**src/rtl/cpu_pkg.sv**
```systemverilog
// Shared control-bundle layout and ALUOp encodings for the 5-stage core.
// Used by decode, the ID/EX and EX/MEM registers and the hazard unit.
package cpu_pkg;

  localparam int unsigned CTRL_W        = 7;
  localparam int unsigned CTRL_ALUSRC   = 6;
  localparam int unsigned CTRL_ALUOP_HI = 5;
  localparam int unsigned CTRL_ALUOP_LO = 4;
  localparam int unsigned CTRL_MEMWRITE = 3;
  localparam int unsigned CTRL_MEMREAD  = 2;
  localparam int unsigned CTRL_MEMTOREG = 1;
  localparam int unsigned CTRL_REGWRITE = 0;

  // All-zero bundle: no register write, no memory access.
  localparam logic [CTRL_W-1:0] CTRL_NOP = '0;

  typedef enum logic [1:0] {
    ALUOP_LDST   = 2'b00,
    ALUOP_BRANCH = 2'b01,
    ALUOP_RTYPE  = 2'b10,
    ALUOP_ITYPE  = 2'b11
  } aluop_e;

  function automatic logic ctrl_has_side_effect(input logic [CTRL_W-1:0] c);
    return c[CTRL_REGWRITE] | c[CTRL_MEMWRITE] | c[CTRL_MEMREAD];
  endfunction

endpackage

```
**src/rtl/id_ex_pipe_reg_sat_counter.sv**
```systemverilog
// Width-parameterised saturating incrementer with async active-low clear.
module sat_counter #(
  parameter int unsigned W = 16
) (
  input  logic         clk_i,
  input  logic         rst_n_i,
  input  logic         inc_i,
  output logic [W-1:0] cnt_o
);

  logic [W-1:0] r_cnt;

  always_ff @(posedge clk_i or negedge rst_n_i) begin
    if (!rst_n_i) begin
      r_cnt <= '0;
    end else if (inc_i && (r_cnt != '1)) begin
      r_cnt <= r_cnt + W'(1);
    end
  end

  assign cnt_o = r_cnt;

endmodule

```
**src/rtl/id_ex_pipe_reg.sv**
```systemverilog
// ID/EX pipeline register: flush > stall > load, per-entry valid bit,
// and a saturating count of bubbles loaded into the stage.
module id_ex_pipe_reg
  import cpu_pkg::*;
#(
  parameter int unsigned XLEN  = 32,
  parameter int unsigned CNT_W = 16
) (
  input  logic              clk_i,
  input  logic              rst_n_i,
  input  logic              stall_i,
  input  logic              flush_i,
  input  logic              noop_i,
  input  logic [CTRL_W-1:0] ctrl_i,
  input  logic [XLEN-1:0]   rs1_data_i,
  input  logic [XLEN-1:0]   rs2_data_i,
  input  logic [XLEN-1:0]   imm_i,
  input  logic [9:0]        funct_i,
  input  logic [4:0]        rs1_addr_i,
  input  logic [4:0]        rs2_addr_i,
  input  logic [4:0]        rd_addr_i,
  output logic [CTRL_W-1:0] ctrl_o,
  output logic [XLEN-1:0]   rs1_data_o,
  output logic [XLEN-1:0]   rs2_data_o,
  output logic [XLEN-1:0]   imm_o,
  output logic [9:0]        funct_o,
  output logic [4:0]        rs1_addr_o,
  output logic [4:0]        rs2_addr_o,
  output logic [4:0]        rd_addr_o,
  output logic              valid_o,
  output logic [CNT_W-1:0]  bubble_cnt_o
);

  logic [CTRL_W-1:0] r_ctrl;
  logic [XLEN-1:0]   r_rs1_data;
  logic [XLEN-1:0]   r_rs2_data;
  logic [XLEN-1:0]   r_imm;
  logic [9:0]        r_funct;
  logic [4:0]        r_rs1_addr;
  logic [4:0]        r_rs2_addr;
  logic [4:0]        r_rd_addr;
  logic              r_valid;

  logic w_load;
  logic w_bubble;

  assign w_load   = !flush_i && !stall_i;
  assign w_bubble = flush_i || (w_load && noop_i);

  always_ff @(posedge clk_i or negedge rst_n_i) begin
    if (!rst_n_i) begin
      r_ctrl     <= CTRL_NOP;
      r_rs1_data <= '0;
      r_rs2_data <= '0;
      r_imm      <= '0;
      r_funct    <= '0;
      r_rs1_addr <= '0;
      r_rs2_addr <= '0;
      r_rd_addr  <= '0;
      r_valid    <= 1'b0;
    end else if (flush_i) begin
      r_ctrl     <= CTRL_NOP;
      r_rs1_data <= '0;
      r_rs2_data <= '0;
      r_imm      <= '0;
      r_funct    <= '0;
      r_rs1_addr <= '0;
      r_rs2_addr <= '0;
      r_rd_addr  <= '0;
      r_valid    <= 1'b0;
    end else if (!stall_i) begin
      // Operand fields still load on a no-op; only the control bundle is squashed.
      r_ctrl     <= noop_i ? CTRL_NOP : ctrl_i;
      r_rs1_data <= rs1_data_i;
      r_rs2_data <= rs2_data_i;
      r_imm      <= imm_i;
      r_funct    <= funct_i;
      r_rs1_addr <= rs1_addr_i;
      r_rs2_addr <= rs2_addr_i;
      r_rd_addr  <= rd_addr_i;
      r_valid    <= !noop_i;
    end
  end

  sat_counter #(
    .W (CNT_W)
  ) u_bubble_cnt (
    .clk_i   (clk_i),
    .rst_n_i (rst_n_i),
    .inc_i   (w_bubble),
    .cnt_o   (bubble_cnt_o)
  );

  assign ctrl_o     = r_ctrl;
  assign rs1_data_o = r_rs1_data;
  assign rs2_data_o = r_rs2_data;
  assign imm_o      = r_imm;
  assign funct_o    = r_funct;
  assign rs1_addr_o = r_rs1_addr;
  assign rs2_addr_o = r_rs2_addr;
  assign rd_addr_o  = r_rd_addr;
  assign valid_o    = r_valid;

endmodule
```
**config.mk**
```make
export PLATFORM = ihp-sg13g2
export DESIGN_NAME = id_ex_pipe_reg
export DESIGN_NICKNAME = d
export VERILOG_FILES = /design/src/rtl/cpu_pkg.sv /design/src/rtl/id_ex_pipe_reg_sat_counter.sv /design/src/rtl/id_ex_pipe_reg.sv
export SDC_FILE = /design/constraint.sdc
export NUM_CORES = 1
export LEC_CHECK = 0
export ABC_AREA = 0
export BUFFER_PORTS_ARGS = -buffer_cell sg13g2_buf_4
export CORE_AREA = 20 20 248 138
export DETAILED_ROUTE_END_ITERATION = 7
export DIE_AREA = 0 0 268 158
export PLACE_DENSITY = 0.77
export SLEW_MARGIN = 20
export SYNTH_ARGS = -nofsm -noshare
export SYNTH_HDL_FRONTEND = slang
export SYNTH_SLANG_ARGS = --single-unit
```
**constraint.sdc**
```tcl
create_clock -name clk_i -period 1.4 [get_ports clk_i]
set_input_delay 0.14 -clock clk_i [delete_from_list [all_inputs] [get_ports clk_i]]
set_output_delay 0.14 -clock clk_i [all_outputs]
set_load 0.1 [all_outputs]
```
==> results of run 1 <==
[metal layers]
| metal | vias up | GRT usage |
|---|---|---|
| Metal5 | - | 0 |
| Metal4 | 0 | 0.01426 |
| Metal3 | 348 | 0.1213 |
| Metal2 | 3370 | 0.3514 |
| Metal1 | 3264 | - |
[path summary, 6_finish.rpt]
check	start	to	slack, ns	cells past startpoint
setup / recovery	u_bubble_cnt.cnt_o[3]	u_bubble_cnt.cnt_o[14]	0.22	4
hold / removal	ctrl_i[3]	ctrl_o[3]	0.02	5
setup reg to reg	u_bubble_cnt.cnt_o[3]	u_bubble_cnt.cnt_o[14]	0.22	4
hold reg to reg	rs2_data_o[18]	rs2_data_o[18]	0.30	2
max in group asynchronous	rst_n_i	rs1_data_o[16]	0.52	4
min in group asynchronous	rst_n_i	rs1_data_o[14]	0.36	2
[Yosys cell counts, drive strengths merged, types with 2 or more instances]
cell type    n  area share
nand2      126       0.080
a21oi      133        0.10
nand3        4      0.0032
xor2         6      0.0076
o21ai        3      0.0024
nor3        10      0.0079
dfrbpq     145        0.62
buf         47       0.033
a21o         2      0.0022
nor2b        2      0.0019
xnor2        2      0.0025
inv         15      0.0071
nand4        5      0.0047
or2          3      0.0024
nor2        14      0.0088
nor4         7       0.011
nand2b     123       0.097
mux2         2      0.0032
[sequential cells by signal, summed over array words and instances, names as in the netlist]
signal and flops:
rs1_data_o 32, funct_o 10, imm_o 32, u_bubble_cnt.cnt_o 16, rd_addr_o 5, rs2_addr_o 5
rs1_addr_o 5, ctrl_o 7, valid_o 1, rs2_data_o 32
[metrics by stage]
step / hold slack, ns / setup WS [ns] / std cells / power, W / util
6_report: 0.02338 / 0.2203 / 1169 / 0.01396 / 0.7570
3_3_place_gp: 0.2844 / 0.2807 / 977 / 0.008707 / 0.6146
2_1_floorplan: 0.2370 / 0.03096 / 651 / 0.007834 / -
3_5_place_dp: 0.2913 / 0.2232 / 977 / 0.008732 / 0.6146
4_1_cts: 0.0005938 / 0.2522 / 1169 / 0.01392 / 0.7570
5_1_grt: 0.01876 / 0.1372 / 1169 / 0.01432 / 0.7570
[power groups by stage]
| stage | logic (W) | registers (W) | clock network, W |
|---|---|---|---|
| 2_1_floorplan | 0.000414 | 0.00742 | 0 |
| 5_1_grt | 0.00281 | 0.00631 | 0.00519 |
| 6_report | 0.00271 | 0.00629 | 0.00497 |
| 3_3_place_gp | 0.00241 | 0.00630 | 0 |
| 3_5_place_dp | 0.00242 | 0.00631 | 0 |
| 4_1_cts | 0.00268 | 0.00627 | 0.00497 |
[repair_timing]
| action | 4_1_cts | 5_1_grt |
|---|---|---|
| hold buffers | 128 | 0 |
| endpoints found under the setup margin | 0 | 0 |
| endpoints found under the hold margin | 127 | 0 |
[worst max-delay path, delay by kind of cell, from the launching register on]
kind             cells  cell delay [ns]
flip-flops           1             0.26
multiplexers         1             0.19
AND/OR/NAND/NOR      3             0.61
[layout make-up]
cell class / count / area [um2] / area share
inverters: 15 / 81.65 / 0.004180
multi-input cells: 444 / 3930 / 0.2012
flip-flops and latches: 145 / 7103 / 0.3637
repair buffers: 501 / 6831 / 0.3497
clock buffers: 49 / 1504 / 0.07701
clock inverters: 15 / 81.65 / 0.004180
[cell families (layout without fill, tap and decap cells)]
kind of cell    count (synthesis)  in the layout  synth area share
buf+inv                        62            580           0.04009
mux                             2              2          0.003157
xor+xnor                        8              8           0.01010
flops                         145            145            0.6180
simple gates                  295            295            0.2182
compound gates                139            139            0.1105
==> flow_metrics.tcl, run 1 <==
set metrics [dict create \
    status "complete, but fails checks" \
    violations "fanout limit" \
    cts_tree "done" \
    num_rows 30 \
    slew_headroom 0.8967 \
    cp_slowest_cell "dfrbpq_1" \
    mostFrequentLayoutCells "buf_4, dfrbpq_1, a21oi_1" \
    drt_iter0_markers 544 \
    final_max_slew_viol_count 0 \
    htree_levels 5 \
    routed_wl_um 37020 \
    clk_latency_ns 0.36 \
    p_leak_nw 618.3 \
    arrival_ns 1.42 \
    fmax_mhz 847.7 \
    grt_setup_unrepaired "false" \
    num_vias 6982 \
    grt_pass1_vias 6898 \
    syn_nets 784 \
    dpl.hpwl_um 24990 \
    grt.overflow.total 0 \
    synth_seq_cells 145 \
    cts_buffer_depth 3 \
    cp-start-kind "register" \
    switchingPower_w 0.003561 \
    swShare 0.2550 \
    fin_crit_sh 0.8426 \
    drv_cap 0 \
    slowest_delay_ns 0.26 \
    cts.repair.resized 0 \
    nNetsFinal 1289 \
    hp-class "input pin to register" \
    ant_nets 0 \
    worstPathCellList "nand4_1 -> or2_1 -> nor4_2 -> mux2_1" \
    avgViaCountPerCell 5.973 \
    combinationalPowerShare 0.194 \
    drv_fanout 1 \
    top_level_ports 278 \
    cts-root-buf "buf_8" \
    die_w_um 268 \
    die-area_mm2 0.04234 \
    cts_buffers 49 \
    layout_commonest_cell "buf_4" \
    diodes 0 \
    required_ns 1.65 \
    track_usage 0.1133 \
    crit_path_max_fanout 7 \
    ys.flop_type "dfrbpq_1" \
    nFillCells 974 \
    setup_violations 0 \
    routed-wl-metal3_um 11230 \
    p_int_w 0.01040 \
    die_y_um 158 \
    synth.avg_cell_area_um2 17.66 \
    ys_seq_area_frac 0.6180 \
    synth.distinct_cells 25 \
    wl_metal2_um 22670 \
    synth_warnings 1 \
    taps 0 \
    fin_setup_tns_ns 0 \
    ir_worst_vdd_mv 11.30 \
    path_class "register to register" \
    cts_setup_buffers 0 \
    worstSetupEndpointType "register" \
    portBuffers 277 \
    core_area_mm2 0.02580 \
    routed-wl-metal4_um 3121 \
    top_layer_used "Metal4" \
    drc_errors 0 \
    design_area_mm2 0.01953 \
    grt_max_degree 17 \
    worst_slew_pin_slew_ns 0.2591 \
    dpl_cell_area_mm2 0.01586 \
    hold_viol_final 0 \
    gp_congestion 0.5398 \
    path_clk_slew_ns 0.02 \
    grt_pass1_wl_um 54370 \
    skew_ns 0.003194 \
    syn_area_mm2 0.01149 \
    dr.pass1.iters 5 \
    pwr-share-seq 0.450 \
    p_clk_frac 0.356 \
    power_density_mw_per_mm2 715.0 \
    start_util 0.4455 \
    cts_sinks 145 \
    post_drt_wl_per_cell_um 31.67 \
    postSynthCellCount 651 \
    areaGrowthSynthToFinish_pct 69.93 \
    period_needed_ns 1.180 \
    antenna_found_initial 0 \
    drive_above_1_share 0.2883 \
]
No activity file was read; power rests on OpenSTA's default activity.
==> inputs of run 2 (changes only) <==
- clock period: 1.4 -> 1.1 ns (I/O delays scaled with it)
==> run 2 against run 1 <==
  * Via count is 0.44% lower
  * Clock skew down 0.0011 ns
  * Flip-flop and latch count unchanged
  * Critical path type unchanged
  * Register-to-register slack worse by 0.17 ns
  * Critical endpoint is now u_bubble_cnt.cnt_o[3]
  * The run still ends with fanout limit unresolved
  * Largest power group unchanged
==> flow_metrics.tcl, run 2 (synthesized netlist as in run 1, its figures left out) <==
set metrics [dict create \
    grt_pass1_wl_um 53730 \
    grt_max_degree 17 \
    swShare 0.2551 \
    reg2reg_slack_ns 0.05 \
    final_max_slew_viol_count 0 \
    layout_commonest_cell "buf_4" \
    fin_crit_sh 0.9541 \
    setup_violations 0 \
    antenna_found_initial 0 \
    drive_above_1_share 0.3087 \
    fin_util 0.7678 \
    hold_viol_final 0 \
    top_level_ports 278 \
    path_class "register to register" \
    grt_setup_unrepaired "true" \
    rr_worst_depth 5 \
    multi_input_area_mm2 0.003957 \
    gp_congestion 0.5300 \
    track_usage 0.1108 \
    start_util 0.4455 \
    die-area_mm2 0.04234 \
    design_area_mm2 0.01981 \
    cts_buffers 49 \
    seq_area_mm2 0.007132 \
    areaGrowthSynthToFinish_pct 72.34 \
    dpl_cell_area_mm2 0.01605 \
    drv_fanout 1 \
    worst_slew_pin_slew_ns 0.2732 \
    drc_errors 0 \
    ant_nets 0 \
    skew_ns 0.002140 \
    taps 0 \
    path_clk_slew_ns 0.03 \
    cp-start-kind "register" \
    nFillCells 942 \
    required_ns 1.33 \
    hp-class "input pin to register" \
    drv_cap 0 \
    slew_headroom 0.8911 \
    mostFrequentLayoutCells "buf_4, a21oi_1, dlygate4sd3_1" \
    dr.pass1.iters 5 \
    pwr-share-seq 0.445 \
    clk_latency_ns 0.36 \
    avgViaCountPerCell 5.846 \
    status "complete, but fails checks" \
    p_clk_frac 0.354 \
    worstSetupEndpointType "register" \
    cts_buffer_depth 3 \
    die_y_um 158 \
    htree_levels 5 \
    p_int_w 0.01333 \
    cts-root-buf "buf_8" \
    dpl.hpwl_um 25450 \
    power_density_mw_per_mm2 903.6 \
    grt.overflow.total 0 \
    num_rows 30 \
    power_w 0.01790 \
    die_w_um 268 \
    num_vias 6951 \
    combinationalPowerShare 0.201 \
    post_drt_wl_per_cell_um 30.78 \
    nNetsFinal 1309 \
    drt_iter0_markers 372 \
    switchingPower_w 0.004567 \
    ir_worst_vdd_mv 14.95 \
    fin_setup_tns_ns 0 \
    period_needed_ns 1.050 \
    cts_tree "done" \
    p_leak_nw 607.8 \
    core_area_mm2 0.02580 \
    crit_path_max_fanout 4 \
    diodes 0 \
    violations "fanout limit" \
    cts_sinks 145 \
    hold_depth 4 \
    portBuffers 277 \
    routed_wl_um 36600 \
    grt_pass1_vias 6985 \
    fmax_mhz 952.8 \
    arrival_ns 1.28 \
]
## run 2: changes by cell type in the layout (fill, tap and decap cells not counted)
cell,before,now
buf_1,91,98
buf_2,4,10
buf_4,277,280
buf_8,34,35
dfrbpq_1,145,129
dfrbpq_2,0,16
dlygate4sd3_1,128,131
nor3_1,10,8
nor3_2,0,2
nor4_1,2,1
nor4_2,5,6
or2_1,3,2
or2_2,0,1
## run 2: final cells by class
cell class / count / share of cell area
clock inverter: 15 / 0.004122
sequential: 145 / 0.3600
inverter: 15 / 0.004122
clock buffer: 49 / 0.07593
timing repair buffer: 521 / 0.3560
multi-input combinational: 444 / 0.1998
## run 2: worst max-delay path, stage by stage, from the launching register on
cell and delay [ns]:
dfrbpq_2 0.21, nand4_1 0.16, buf_1 0.11, nor4_1 0.25, nor3_1 0.11, a21oi_1 0.09
## run 2: through the flow
step           hold WS (ns)  std cells  setup WS (ns)
2_1_floorplan        0.2070        651       -0.07304
3_3_place_gp         0.2811        991        0.03830
3_5_place_dp         0.2832        993       -0.06934
4_1_cts             0.03323       1188        0.01373
5_1_grt             0.05320       1189       -0.02427
6_report            0.04728       1189        0.05044
## run 2: final timing paths
| kind | from | endpoint |
|---|---|---|
| worst max-delay path | u_bubble_cnt.cnt_o[7] | u_bubble_cnt.cnt_o[3] |
| worst min register to register | u_bubble_cnt.cnt_o[7] | u_bubble_cnt.cnt_o[7] |
| worst max register to register | u_bubble_cnt.cnt_o[7] | u_bubble_cnt.cnt_o[3] |
| max in group asynchronous | rst_n_i | rs2_data_o[12] |
| min in group asynchronous | rst_n_i | imm_o[31] |
| worst min-delay path | stall_i | valid_o |
## run 2: timing repair
item                                    in CTS  in global routing
endpoints found under the hold margin      129                  0
cloned                                       0                  0
gates resized for setup                      1                  3
pin swaps                                    0                  3
hold buffers                               131                  0
setup buffers                                0                  1
endpoints found under the setup margin       1                  7
## run 2: power by group through the flow
stage	clock [W]	combinational, W	sequential (W)
final	0.00634	0.00359	0.00797
after floorplan	0	0.000521	0.00949
after detailed placement	0	0.00323	0.00800
after global routing	0.00657	0.00374	0.00800
after CTS	0.00632	0.00356	0.00795
after global placement	0	0.00320	0.00798
## run 2: metal layers
metal	track usage	vias up	routed length, um
Metal1	-	3310	-
Metal2	0.3376	3355	22550
Metal3	0.1215	286	11210
Metal4	0.01618	0	2849
Metal5	0	-	0
==> inputs of run 3 (changes only) <==
- PLACE_DENSITY: 0.77 -> 0.79
==> run 3 against run 2 <==
  * The flow still finishes with violations (fanout limit)
  * First-iteration DRC count grew 72%
  * Wire length increased by 6.0%
  * Flip-flop and latch count did not move
  * Critical endpoint is now u_bubble_cnt.cnt_o[6]
==> flow_metrics.tcl, run 3 (synthesized netlist as in run 1, its figures left out) <==
set metrics [dict create \
    clk_latency_ns 0.36 \
    top_level_ports 278 \
    cp_num_buf_inv 2 \
    dr.pass1.iters 5 \
    grt_setup_unrepaired "true" \
    skew_ns 0.003777 \
    wl_metal2_um 23600 \
    arrival_ns 1.32 \
    drt_iter0_markers 641 \
    ant_nets 0 \
    min-delay-start "stall_i" \
    worstPathCellList "buf_2 -> nand3_1 -> or2_1 -> nor4_2 -> buf_1 -> nor2b_1" \
    ir_worst_vdd_mv 12.83 \
    routed-wl-metal3_um 11530 \
    worst_slew_pin_slew_ns 0.2647 \
    final_max_slew_viol_count 0 \
    grt.overflow.total 0 \
    htree_levels 5 \
    fin_util 0.7669 \
    cp-start-kind "register" \
    rr_startpoint "u_bubble_cnt.cnt_o[0]" \
    status "complete, but fails checks" \
    cts_buffers 49 \
    drive_above_1_share 0.3133 \
    nFillCells 946 \
    worstSetupEndpointType "register" \
    grt_pass1_vias 6950 \
    avgViaCountPerCell 5.965 \
    drv_fanout 1 \
    routed_wl_um 38810 \
    antenna_found_initial 0 \
    nNetsFinal 1304 \
    path_class "register to register" \
    min_to "valid_o" \
    rr_worst_depth 6 \
    cts_buffer_depth 3 \
    path_delay_family "simple AND/OR/NAND/NOR gates" \
    areaGrowthSynthToFinish_pct 72.14 \
    cts_tree "done" \
    mostFrequentLayoutCells "buf_4, a21oi_1, dfrbpq_1" \
    cts_sinks 145 \
    violations "fanout limit" \
    reg2reg_slack_ns 0.03 \
    grt_max_degree 17 \
    routed-wl-metal4_um 3689 \
    drc_errors 0 \
    grt_pass1_wl_um 55840 \
    drv_cap 0 \
    power_density_mw_per_mm2 909.6 \
    r2r_end "u_bubble_cnt.cnt_o[6]" \
    crit_path_max_fanout 5 \
    die_w_um 268 \
    hold_depth 4 \
    dpl_cell_area_mm2 0.01604 \
    cts-root-buf "buf_8" \
    design_area_mm2 0.01979 \
    hold_viol_final 0 \
    setup_violations 0 \
    layout_commonest_cell "buf_4" \
    fin_crit_sh 0.9724 \
    gp_congestion 0.5317 \
    portBuffers 277 \
    core_area_mm2 0.02580 \
    dpl.hpwl_um 25570 \
    diodes 0 \
    fmax_mhz 934.9 \
    num_rows 30 \
    slew_headroom 0.8944 \
    hold-worst-slack_ns 0.06843 \
    die_y_um 158 \
    slowest_delay_ns 0.22 \
    cp_slowest_cell "nor4_2" \
    p_leak_nw 610.7 \
    period_needed_ns 1.070 \
    track_usage 0.1177 \
    start_util 0.4455 \
    die-area_mm2 0.04234 \
    num_vias 7062 \
    required_ns 1.35 \
    hp-class "input pin to register" \
    path_clk_slew_ns 0.03 \
    taps 0 \
    post_drt_wl_per_cell_um 32.78 \
]
[run 3: cell types whose count changed in the layout (fill, tap and decap cells not counted), sizes merged]
cell and change:
dlygate4sd3 -3, buf -2
[run 3: worst max path at each step]
stage	endpoint	cells past startpoint	startpoint	slack, ns
6_report	u_bubble_cnt.cnt_o[6]	6	u_bubble_cnt.cnt_o[0]	0.03
5_1_grt	u_bubble_cnt.cnt_o[14]	4	u_bubble_cnt.cnt_o[2]	-0.02
4_1_cts	u_bubble_cnt.cnt_o[14]	4	u_bubble_cnt.cnt_o[4]	0.009
3_5_place_dp	u_bubble_cnt.cnt_o[14]	4	u_bubble_cnt.cnt_o[4]	0.02
3_3_place_gp	u_bubble_cnt.cnt_o[14]	4	u_bubble_cnt.cnt_o[4]	0.06
2_1_floorplan	u_bubble_cnt.cnt_o[14]	5	u_bubble_cnt.cnt_o[5]	-0.07
[run 3: layer usage]
layer	up-vias	share of wire	track usage
Metal1	3296	-	-
Metal2	3395	0.61	0.3631
Metal3	371	0.30	0.1253
Metal4	0	0.095	0.01777
Metal5	-	0	0
[run 3: worst min-delay path, stage by stage]
cell and delay (ns):
buf_4 0.08, nand2b_1 0.11, nand2_1 0.05, a21oi_1 0.03
[run 3: timing repair]
| action | in CTS | in global routing |
|---|---|---|
| gates resized for setup | 1 | 7 |
| pin swaps | 0 | 9 |
| setup endpoints to repair | 1 | 10 |
| setup buffers | 0 | 4 |
| hold endpoints to repair | 128 | 0 |
| hold buffers | 128 | 0 |
[run 3: power by group]
group / switching [W] / internal (W)
sequential: 0.000247 / 0.00773
clock: 0.00202 / 0.00435
combinational: 0.00238 / 0.00127
total: 0.00465 / 0.0133
[run 3: cell type report]
| cell class | instances | area (um2) | share of cell area |
|---|---|---|---|
| clock buffer | 49 | 1504 | 0.07602 |
| clock inverter | 15 | 81.65 | 0.004127 |
| inverter | 15 | 81.65 | 0.004127 |
| multi-input combinational | 444 | 3968 | 0.2006 |
| sequential | 145 | 7132 | 0.3605 |
| timing repair buffer | 516 | 7018 | 0.3547 |
[run 3: stage by stage]
step / setup TNS, ns / total power [W] / setup slack, ns / std cells
2_1_floorplan: -0.2004 / 0.01001 / -0.07304 / 651
3_3_place_gp: 0 / 0.01118 / 0.05803 / 987
3_5_place_dp: 0 / 0.01123 / 0.02415 / 988
4_1_cts: 0 / 0.01782 / 0.009202 / 1180
5_1_grt: -0.02518 / 0.01843 / -0.01561 / 1184
6_report: 0 / 0.01800 / 0.03035 / 1184
